===== src/rtl/dff_mem_ctrl.sv =====
`default_nettype none
// +--------------------------------------------------------------------------+
// | dff_mem_ctrl : flip-flop RAM with MAR, auto-increment, registered reads  |
// |                and post-reset clear; parity option DFF_MEM_PARITY_EN     |
// | Revision     : 1.0                                                       |
// +--------------------------------------------------------------------------+
module dff_mem_ctrl #(
  parameter int DATA_W   = 8,
  parameter int DEPTH    = 16,
  parameter int ADDR_W   = 4,
  parameter int AUTO_INC = 0
) (
  input  logic              clk,
  input  logic              rst,
  input  logic [ADDR_W-1:0] mar_in,
  input  logic              lm_n,
  input  logic              lr_n,
  input  logic              ce_n,
  input  logic [DATA_W-1:0] data_in,
`ifdef DFF_MEM_PARITY_EN
  input  logic              force_par_n,
`endif
  output logic [DATA_W-1:0] data_out,
  output logic              data_valid,
  output logic              busy,
  output logic              parity_err
);

`ifdef DFF_MEM_PARITY_EN
  localparam int C_WORD_W = DATA_W + 1;
`else
  localparam int C_WORD_W = DATA_W;
`endif
  localparam logic [ADDR_W-1:0] C_LAST = ADDR_W'(DEPTH - 1);

  typedef enum logic [0:0] {ST_CLEAR, ST_IDLE} state_t;

  state_t              state_q, state_d;
  logic [ADDR_W-1:0]   mar_q, mar_d;
  logic [ADDR_W-1:0]   clr_cnt_q, clr_cnt_d;
  logic [DATA_W-1:0]   data_out_q, data_out_d;
  logic                data_valid_q, data_valid_d;
  logic                parity_err_q, parity_err_d;
  logic [C_WORD_W-1:0] mem_q [DEPTH];
  logic [C_WORD_W-1:0] mem_d [DEPTH];

  logic [ADDR_W-1:0]   w_ea;
  logic [C_WORD_W-1:0] w_rd_word;
  logic [C_WORD_W-1:0] w_wr_word;

  // Out-of-range addresses match no word, so reads yield zero and writes drop
  always_comb begin
    w_ea      = (!lm_n) ? mar_in : mar_q;
    w_rd_word = '0;
    for (int i = 0; i < DEPTH; i++) begin
      if (w_ea == ADDR_W'(i)) w_rd_word = mem_q[i];
    end
`ifdef DFF_MEM_PARITY_EN
    w_wr_word = {(^data_in) ^ ~force_par_n, data_in};
`else
    w_wr_word = data_in;
`endif
  end

  always_comb begin
    state_d      = state_q;
    clr_cnt_d    = clr_cnt_q;
    mar_d        = mar_q;
    data_out_d   = data_out_q;
    data_valid_d = 1'b0;
    parity_err_d = 1'b0;
    mem_d        = mem_q;
    case (state_q)
      ST_CLEAR: begin
        for (int i = 0; i < DEPTH; i++) begin
          if (clr_cnt_q == ADDR_W'(i)) mem_d[i] = '0;
        end
        clr_cnt_d = clr_cnt_q + ADDR_W'(1);
        if (clr_cnt_q == C_LAST) state_d = ST_IDLE;
      end
      ST_IDLE: begin
        if (!lr_n) begin
          for (int i = 0; i < DEPTH; i++) begin
            if (w_ea == ADDR_W'(i)) mem_d[i] = w_wr_word;
          end
        end else if (!ce_n) begin
          data_valid_d = 1'b1;
          data_out_d   = w_rd_word[DATA_W-1:0];
`ifdef DFF_MEM_PARITY_EN
          parity_err_d = w_rd_word[DATA_W] ^ (^w_rd_word[DATA_W-1:0]);
`endif
        end
        // ea >= DEPTH-1 covers both the last word and any out-of-range address
        if (!lr_n || !ce_n) begin
          if (AUTO_INC != 0) mar_d = (w_ea >= C_LAST) ? '0 : w_ea + ADDR_W'(1);
          else               mar_d = w_ea;
        end else if (!lm_n) begin
          mar_d = mar_in;
        end
      end
      default: state_d = ST_CLEAR;
    endcase
  end

  always_ff @(posedge clk) begin
    if (rst) begin
      state_q      <= ST_CLEAR;
      clr_cnt_q    <= '0;
      mar_q        <= '0;
      data_out_q   <= '0;
      data_valid_q <= 1'b0;
      parity_err_q <= 1'b0;
    end else begin
      state_q      <= state_d;
      clr_cnt_q    <= clr_cnt_d;
      mar_q        <= mar_d;
      data_out_q   <= data_out_d;
      data_valid_q <= data_valid_d;
      parity_err_q <= parity_err_d;
    end
  end

  always_ff @(posedge clk) begin
    mem_q <= mem_d;
  end

  assign data_out   = data_out_q;
  assign data_valid = data_valid_q;
  assign parity_err = parity_err_q;
  assign busy       = (state_q == ST_CLEAR);

endmodule
`default_nettype wire


===== config.mk =====
export PLATFORM = ihp-sg13g2
export DESIGN_NAME = dff_mem_ctrl
export DESIGN_NICKNAME = d
export VERILOG_FILES = /design/src/rtl/dff_mem_ctrl.sv
export SDC_FILE = /design/constraint.sdc
export NUM_CORES = 1
export LEC_CHECK = 0
export BUFFER_PORTS_ARGS = -buffer_cell sg13g2_buf_2
export CORE_UTILIZATION = 60
export CTS_BUF_LIST = sg13g2_buf_4
export CTS_CLUSTER_SIZE = 7
export DETAILED_ROUTE_END_ITERATION = 6
export PLACE_DENSITY = 0.81
export SETUP_SLACK_MARGIN = 0.15
export SLEW_MARGIN = 10
export SYNTH_ARGS = -nofsm -noshare
export SYNTH_HDL_FRONTEND = slang
export SYNTH_SLANG_ARGS = --single-unit

===== constraint.sdc =====
create_clock -name clk -period 4.5 [get_ports clk]
set_clock_uncertainty 0.2 [all_clocks]
set_input_delay 0.9 -clock clk [delete_from_list [all_inputs] [get_ports clk]]
set_output_delay 0.9 -clock clk [all_outputs]
set_load 0.01 [all_outputs]

==> results.tsv, run 1 <==
metric	value	unit
status	finished, violations left	
violations	fanout limit	
clk_latency	0.40	ns
hold_class	flop to flop	
cts_made_buffers	49	
htree_levels	5	
ys_ff_latch	146	
hold_violations	0	
ant_nets	0	
die-area	0.0349	sq mm
diodes	0	
grt_usage	0.117	
clockRootBuffer	buf_4	
crit_start	lm_n	
endpoint_kind	flop	
dp_hpwl	22.2	mm
rsz0062_at_grt	false	
p_comb_frac	0.045	
yosysSeqAreaShare	0.516	
reg2regPathDepth	6	
drive_above_1_share	0.0924	
initial_core_util	0.621	
grt_overflow	0	
vias	6074	
cts_buffer_depth	3	
dp_slack	1.30	ns
ctsHoldBuffers	0	
final-setup-viol-count	0	
r2r-end	mem_q[108]	
antenna_found_initial	0	
drt_iter0_markers	568	
cts_setup_buffers	0	
drt_pre_antenna_iters	5	
criticalPathCategory	primary input to flop	
finalSetupTns	0	ns
required	4.55	ns
max-slew-margin-rel	0.610	
power.switching	0.438	mW
via_per_inst	6.60	
p_clk_frac	0.286	
die_x	187	um
nNetsFinal	925	
avgSynthCellArea	19.5	sq um
fanout_violations	1	
area_growth	10.5	%
synth_top_area_cell	dfrbpq_1	
worstSetupStartpointType	primary input	
core_area	0.0223	sq mm
drc	0	
slew_violations	0	
grt_pass1_wl	45.2	mm
wl_per_cell	32.8	um
drv_cap	0	
fin_ws	1.61	ns
crit_fanout	8	
rows	39	
ys_warn_count	1	
crit_end	data_out[4]	
synth_top_area_share	0.516	
io_pins	28	
switching_share	0.165	
tap_cells	0	
cts_resized	0	
yosysUniqueCellTypes	38	
seq_power_share	0.668	
grt_max_degree	17	
leakage	510	nW
r2r-start	mar_q[1]	
num-fill-cells	1045	
dieHeight	187	um
cts_sinks	146	
gp_congestion	0.504	
port_buffers	26	
grt_pass1_vias	6092	
p_int	2.22	mW
clkTransAtPathRegs	0.04	ns
synth_area_leaders	dfrbpq_1 (52%), mux2_1 (18%), o21ai_1 (3.4%), nand3_1 (2.9%), a22oi_1 (2.9%)	
peakVddDrop	3440	uV
syn-cell-area	0.0138	sq mm
cp.arrival	2.94	ns
fin_crit	2.89	ns
worstMarginPinSlew	0.979	ns
synthCells	711	
routed_wl	30.2	mm
timing.final.crit_share	0.642	
p_per_area	174	mW/mm^2
cts_tree	built	
fmax	346	MHz
reg2reg_slack	2.24	ns
## per-layer routing
metal | wire length, um | GRT usage
Metal5 | 127 | 0
Metal3 | 13300 | 0.188
Metal4 | 2750 | 0.0140
Metal2 | 14000 | 0.278
## sequential cells by signal (all words and copies together), names as in the netlist
name        count
state_q         1
data_valid      1
data_out        8
mem_q         128
mar_q           4
clr_cnt_q       4
## power groups by stage
stage / logic, mW / clock network (mW) / registers (mW)
final: 0.120 / 0.762 / 1.78
after global routing: 0.129 / 0.817 / 1.78
after CTS: 0.114 / 0.758 / 1.78
after detailed placement: 0.113 / 0 / 1.80
after global placement: 0.111 / 0 / 1.80
after floorplan: 0.0974 / 0 / 1.80
## layout make-up
class                           count  area [sq um]  share of cell area
Clock inverter                     14          76.2             0.00498
Tie cell                          147          1070              0.0697
Clock buffer                       49           711              0.0465
Timing Repair Buffer               74           584              0.0382
Inverter                           35           196              0.0128
Multi-Input combinational cell    455          5520               0.361
Sequential cell                   146          7150               0.467
## stage by stage
step / cell area (sq um) / hold WS, ns / power, mW / utilization / cells
after floorplan: 14900 / 0.0763 / 1.89 / - / 856
final: 15300 / 0.112 / 2.66 / 0.687 / 920
after global routing: 15300 / 0.126 / 2.72 / 0.687 / 920
after CTS: 15300 / 0.116 / 2.65 / 0.687 / 920
after global placement: 14500 / 0.0955 / 1.91 / 0.651 / 857
after detailed placement: 14500 / 0.104 / 1.91 / 0.651 / 857
## cell usage after synthesis
| cell | count |
|---|---|
| or2_1 | 3 |
| buf_4 | 22 |
| nand3_1 | 45 |
| nor3_1 | 10 |
| mux4_1 | 1 |
| tiehi | 1 |
| tielo | 1 |
| nor2_1 | 25 |
| buf_2 | 13 |
| nand2_1 | 47 |
| nand4_1 | 4 |
| inv_4 | 1 |
| and2_1 | 22 |
| dfrbpq_1 | 146 |
| mux2_2 | 1 |
| buf_16 | 2 |
| nand3b_1 | 7 |
| nor2b_1 | 9 |
| nand2b_1 | 4 |
| nor2b_2 | 2 |
| xor2_1 | 1 |
| buf_1 | 25 |
| nand2_2 | 2 |
| mux2_1 | 134 |
| xnor2_1 | 2 |
| a21o_1 | 4 |
| nor2_2 | 3 |
| a221oi_1 | 14 |
| o21ai_1 | 52 |
| and3_1 | 1 |
| a21oi_1 | 13 |
| a22oi_1 | 37 |
| nor4_1 | 9 |
| and4_1 | 1 |
| buf_8 | 11 |
| nor4_2 | 1 |
| inv_1 | 34 |
| or3_1 | 1 |
## logic make-up after synthesis
kind of cell           count (synthesis)  share of synthesized area
AO/OA/AOI/OAI                        120                     0.0899
XOR/XNOR                               3                    0.00314
buffers and inverters                108                     0.0841
flip-flops                           146                      0.516
multiplexers                         136                      0.180
other                                  2                    0.00105
AND/OR/NAND/NOR                      196                      0.126
## worst max-delay path, stage by stage
cell and delay, ns:
buf_2 0.09, buf_1 0.14, buf_1 0.19, buf_1 0.18
mux2_1 0.26, buf_1 0.29, buf_1 0.27, mux2_1 0.22
a22oi_1 0.08, inv_1 0.05, a221oi_1 0.17, a221oi_1 0.11
## worst min path at each step
stage	from	endpoint	slack (ns)	cells after the start
4_1_cts	mem_q[35]	mem_q[35]	0.12	2
5_1_grt	mem_q[101]	mem_q[101]	0.13	1
2_1_floorplan	mem_q[7]	mem_q[7]	0.08	2
6_report	data_out[5]	data_out[5]	0.11	2
3_3_place_gp	mem_q[42]	mem_q[42]	0.1	2
3_5_place_dp	mem_q[35]	mem_q[35]	0.10	2
## cells in the final DEF, fill, tap and decap left out
cell,n
a21o_1,4
a21oi_1,13
a221oi_1,14
a22oi_1,37
and2_1,22
and3_1,1
and4_1,1
buf_1,48
buf_2,26
buf_4,49
dfrbpq_1,146
inv_1,48
inv_4,1
mux2_1,134
mux2_2,1
mux4_1,1
nand2_1,47
nand2_2,2
nand2b_1,4
nand3_1,45
nand3b_1,7
nand4_1,4
nor2_1,25
nor2_2,3
nor2b_1,9
nor2b_2,2
nor3_1,10
nor4_1,9
nor4_2,1
o21ai_1,52
or2_1,3
or3_1,1
tiehi,146
tielo,1
xnor2_1,2
xor2_1,1
Power figures use the tool's default switching activity.
==> run 2, diff against run 1 <==
--- a/config.mk
+++ b/config.mk
@@ -5,6 +5,7 @@
 export SDC_FILE = /design/constraint.sdc
 export NUM_CORES = 1
 export LEC_CHECK = 0
+export ABC_AREA = 1
 export BUFFER_PORTS_ARGS = -buffer_cell sg13g2_buf_2
 export CORE_UTILIZATION = 60
 export CTS_BUF_LIST = sg13g2_buf_4
==> constraint.sdc (replaced) <==
create_clock -name clk -period 2.7 [get_ports clk]
set_clock_uncertainty 0.2 [all_clocks]
set_input_delay 0.54 -clock clk [delete_from_list [all_inputs] [get_ports clk]]
set_output_delay 0.54 -clock clk [all_outputs]
set_load 0.01 [all_outputs]
==> results.tsv, run 2 <==
metric	value	unit	change
status	finished, violations left		unchanged
violations	fanout limit		unchanged
tap_cells	0		unchanged
fanout_violations	1		unchanged
finalSetupTns	0	ns	unchanged
drv_cap	0		unchanged
synth_top_area_cell	dfrbpq_1		unchanged
ant_nets	0		unchanged
io_pins	28		unchanged
port_buffers	26		unchanged
clockRootBuffer	buf_4		unchanged
stdcell_count	1142		was 920
fmax	481	MHz	
routed_wl	27.6	mm	was 30.2 mm
die_x	186	um	was 187 um
synth.most_common_cell	dfrbpq_1		unchanged
power.switching	0.990	mW	was 0.438 mW
dr_wl_metal3	12.7	mm	was 13.3 mm
syn-cell-area	0.0137	sq mm	was 0.0138 sq mm
hold_violations	0		unchanged
clkTransAtPathRegs	0.04	ns	about the same
crit_fanout	8		unchanged
synthCells	891		was 711
htree_levels	5		unchanged
grt_usage	0.111		was 0.117
grt_overflow	0		unchanged
min_to	mem_q[3]		was data_out[5]
final-setup-viol-count	0		unchanged
required	2.75	ns	was 4.55 ns
synth_top_area_share	0.523		was 0.516
endpoint_kind	flop		unchanged
fin_ws	0.622	ns	was 1.61 ns
grt_pass1_vias	6547		was 6,092
rows	39		unchanged
worstMarginPinSlew	0.510	ns	was 0.979 ns
dp_hpwl	21.1	mm	was 22.2 mm
ctsHoldBuffers	0		unchanged
slew_violations	0		unchanged
leakage	483	nW	was 510 nW
cts_resized	0		unchanged
cp.arrival	2.13	ns	was 2.94 ns
cts_buffer_depth	3		unchanged
fin_crit	2.08	ns	
reg2reg_slack	0.83	ns	was 2.24 ns
synthFlopType	dfrbpq_1		unchanged
seq_power_share	0.678		was 0.668
regMostFlops	mem_q		unchanged
wl_metal2	13.4	mm	was 14.0 mm
synth_area_leaders	dfrbpq_1 (52%), nand3_1 (8.2%), a21oi_1 (7.9%), nor2_1 (7.6%), nand2_1 (6.5%)		was dfrbpq_1 (52%), mux2_1 (18%), o21ai_1 (3.4%), nand3_1 (2.9%), a22oi_1 (2.9%)
gp_congestion	0.439		was 0.504
criticalPathCategory	primary input to flop		unchanged
dp_slack	0.270	ns	was 1.30 ns
clk_latency	0.39	ns	was 0.40 ns
r2r-end	mem_q[90]		was mem_q[108]
cts_made_buffers	49		unchanged
avgSynthCellArea	15.3	sq um	was 19.5 sq um
hold_depth	2		unchanged
p_clk_frac	0.243		was 0.286
grt_max_degree	17		unchanged
max-slew-margin-rel	0.797		was 0.610
die-area	0.0346	sq mm	was 0.0349 sq mm
netlist_top_cells_count	dfrbpq_1 (146), nor2_1 (144), nand3_1 (124)		was dfrbpq_1 (146), mux2_1 (134), o21ai_1 (52)
drt_pre_antenna_iters	5		unchanged
hold_class	flop to flop		unchanged
final_cell_mix	dfrbpq_1 (146), tiehi (146), nor2_1 (144)		was dfrbpq_1 (146), tiehi (146), mux2_1 (134)
holdWs	0.0970	ns	was 0.112 ns
drc	0		unchanged
nNetsFinal	1147		was 925
vias	6691		was 6,074
rsz0062_at_grt	false		unchanged
antenna_found_initial	0		unchanged
core_area	0.0221	sq mm	was 0.0223 sq mm
switching_share	0.190		was 0.165
grt_pass1_wl	43.4	mm	was 45.2 mm
ys_warn_count	1		unchanged
cts_tree	built		unchanged
initial_core_util	0.617		was 0.621
p_per_area	338	mW/mm^2	was 174 mW/mm^2
via_per_inst	5.86		was 6.60
r2r-start	mar_q[1]		unchanged
reg2regPathDepth	9		was 6
largest_reg_flops	128		unchanged
drive_above_1_share	0.105		was 0.0924
dieHeight	186	um	was 187 um
cts_sinks	146		unchanged
worstSetupStartpointType	primary input		unchanged
wl_per_cell	24.1	um	was 32.8 um
dp.cells	1079		was 857
peakVddDrop	3720	uV	was 3440 uV
yosysSeqAreaShare	0.523		was 0.516
timing.final.crit_share	0.770		
p_int	4.23	mW	was 2.22 mW
wl_metal4	1.34	mm	was 2.75 mm
topRoutingLayerUsed	Metal5		unchanged
drt_iter0_markers	388		was 568
diodes	0		unchanged
area_growth	12.9	%	was 10.5%
yosysUniqueCellTypes	23		was 38
p_comb_frac	0.079		was 0.045
ys_ff_latch	146		unchanged
min_from	mem_q[3]		was data_out[5]
cts_setup_buffers	0		unchanged
-- run 2: changes by cell type in the layout (fill, tap and decap cells not counted), moves of 6 or more --
cell,before,now
buf_1,48,78
inv_1,48,61
a221oi_1,14,0
nand2_2,2,27
nor4_1,9,0
nand3_1,45,124
nor2_1,25,144
and2_1,22,0
mux2_1,134,0
nand2_1,47,123
nand3b_1,7,1
a21oi_1,13,119
nor2b_1,9,17
a22oi_1,37,0
-- run 2: worst max-delay path, cell delays in order --
cell	delay, ns
buf_2	0.09
buf_1	0.14
nand2_1	0.09
nand2_2	0.09
nor2_2	0.22
buf_2	0.20
nand2_2	0.09
o21ai_1	0.30
buf_1	0.23
nor2_1	0.06
a21oi_1	0.08
-- run 2: worst max-delay path by stage --
stage,endpoint,start,cells past startpoint
2_1_floorplan,mem_q[117],lm_n,11
3_3_place_gp,mem_q[91],lm_n,11
3_5_place_dp,mem_q[90],lm_n,11
4_1_cts,mem_q[90],lm_n,11
5_1_grt,mem_q[90],lm_n,11
6_report,mem_q[90],lm_n,11
-- run 2: routing by layer --
| layer | global-route usage | up-vias |
|---|---|---|
| Metal2 | 0.270 | 3077 |
| Metal3 | 0.181 | 224 |
| Metal5 | 0 | - |
| Metal4 | 0 | 5 |
| Metal1 | - | 3385 |
-- run 2: final cells by class --
class	instances	area, sq um
clock buffers	49	711
clock inverters	14	76.2
fillers	1098	6720
inverters	51	303
multi-input cells	625	5260
flip-flops and latches	146	7150
tie cells	147	1070
repair buffers	110	862
-- run 2: cells by family after synthesis --
kind of cell,after synthesis,share of synthesized area
AOI/OAI and AO/OA,166,0.110
buffers and inverters,118,0.0912
DFF,146,0.523
other,2,0.00106
and+or+nand+nor,459,0.274
-- run 2: power by group through the flow --
| stage | clock network (mW) | logic (mW) | registers [mW] |
|---|---|---|---|
| 2_1_floorplan | 0 | 0.333 | 3.51 |
| 3_3_place_gp | 0 | 0.376 | 3.57 |
| 3_5_place_dp | 0 | 0.400 | 3.57 |
| 4_1_cts | 1.27 | 0.404 | 3.54 |
| 5_1_grt | 1.37 | 0.471 | 3.56 |
| 6_report | 1.27 | 0.411 | 3.54 |
-- run 2: per-stage QoR --
step | power (mW) | area [sq um] | utilization
floorplan | 3.84 | 14700 | -
finish | 5.22 | 15400 | 0.697
detailed placement | 3.97 | 14600 | 0.661
global placement | 3.94 | 14600 | 0.661
CTS | 5.21 | 15400 | 0.697
global route | 5.40 | 15400 | 0.697
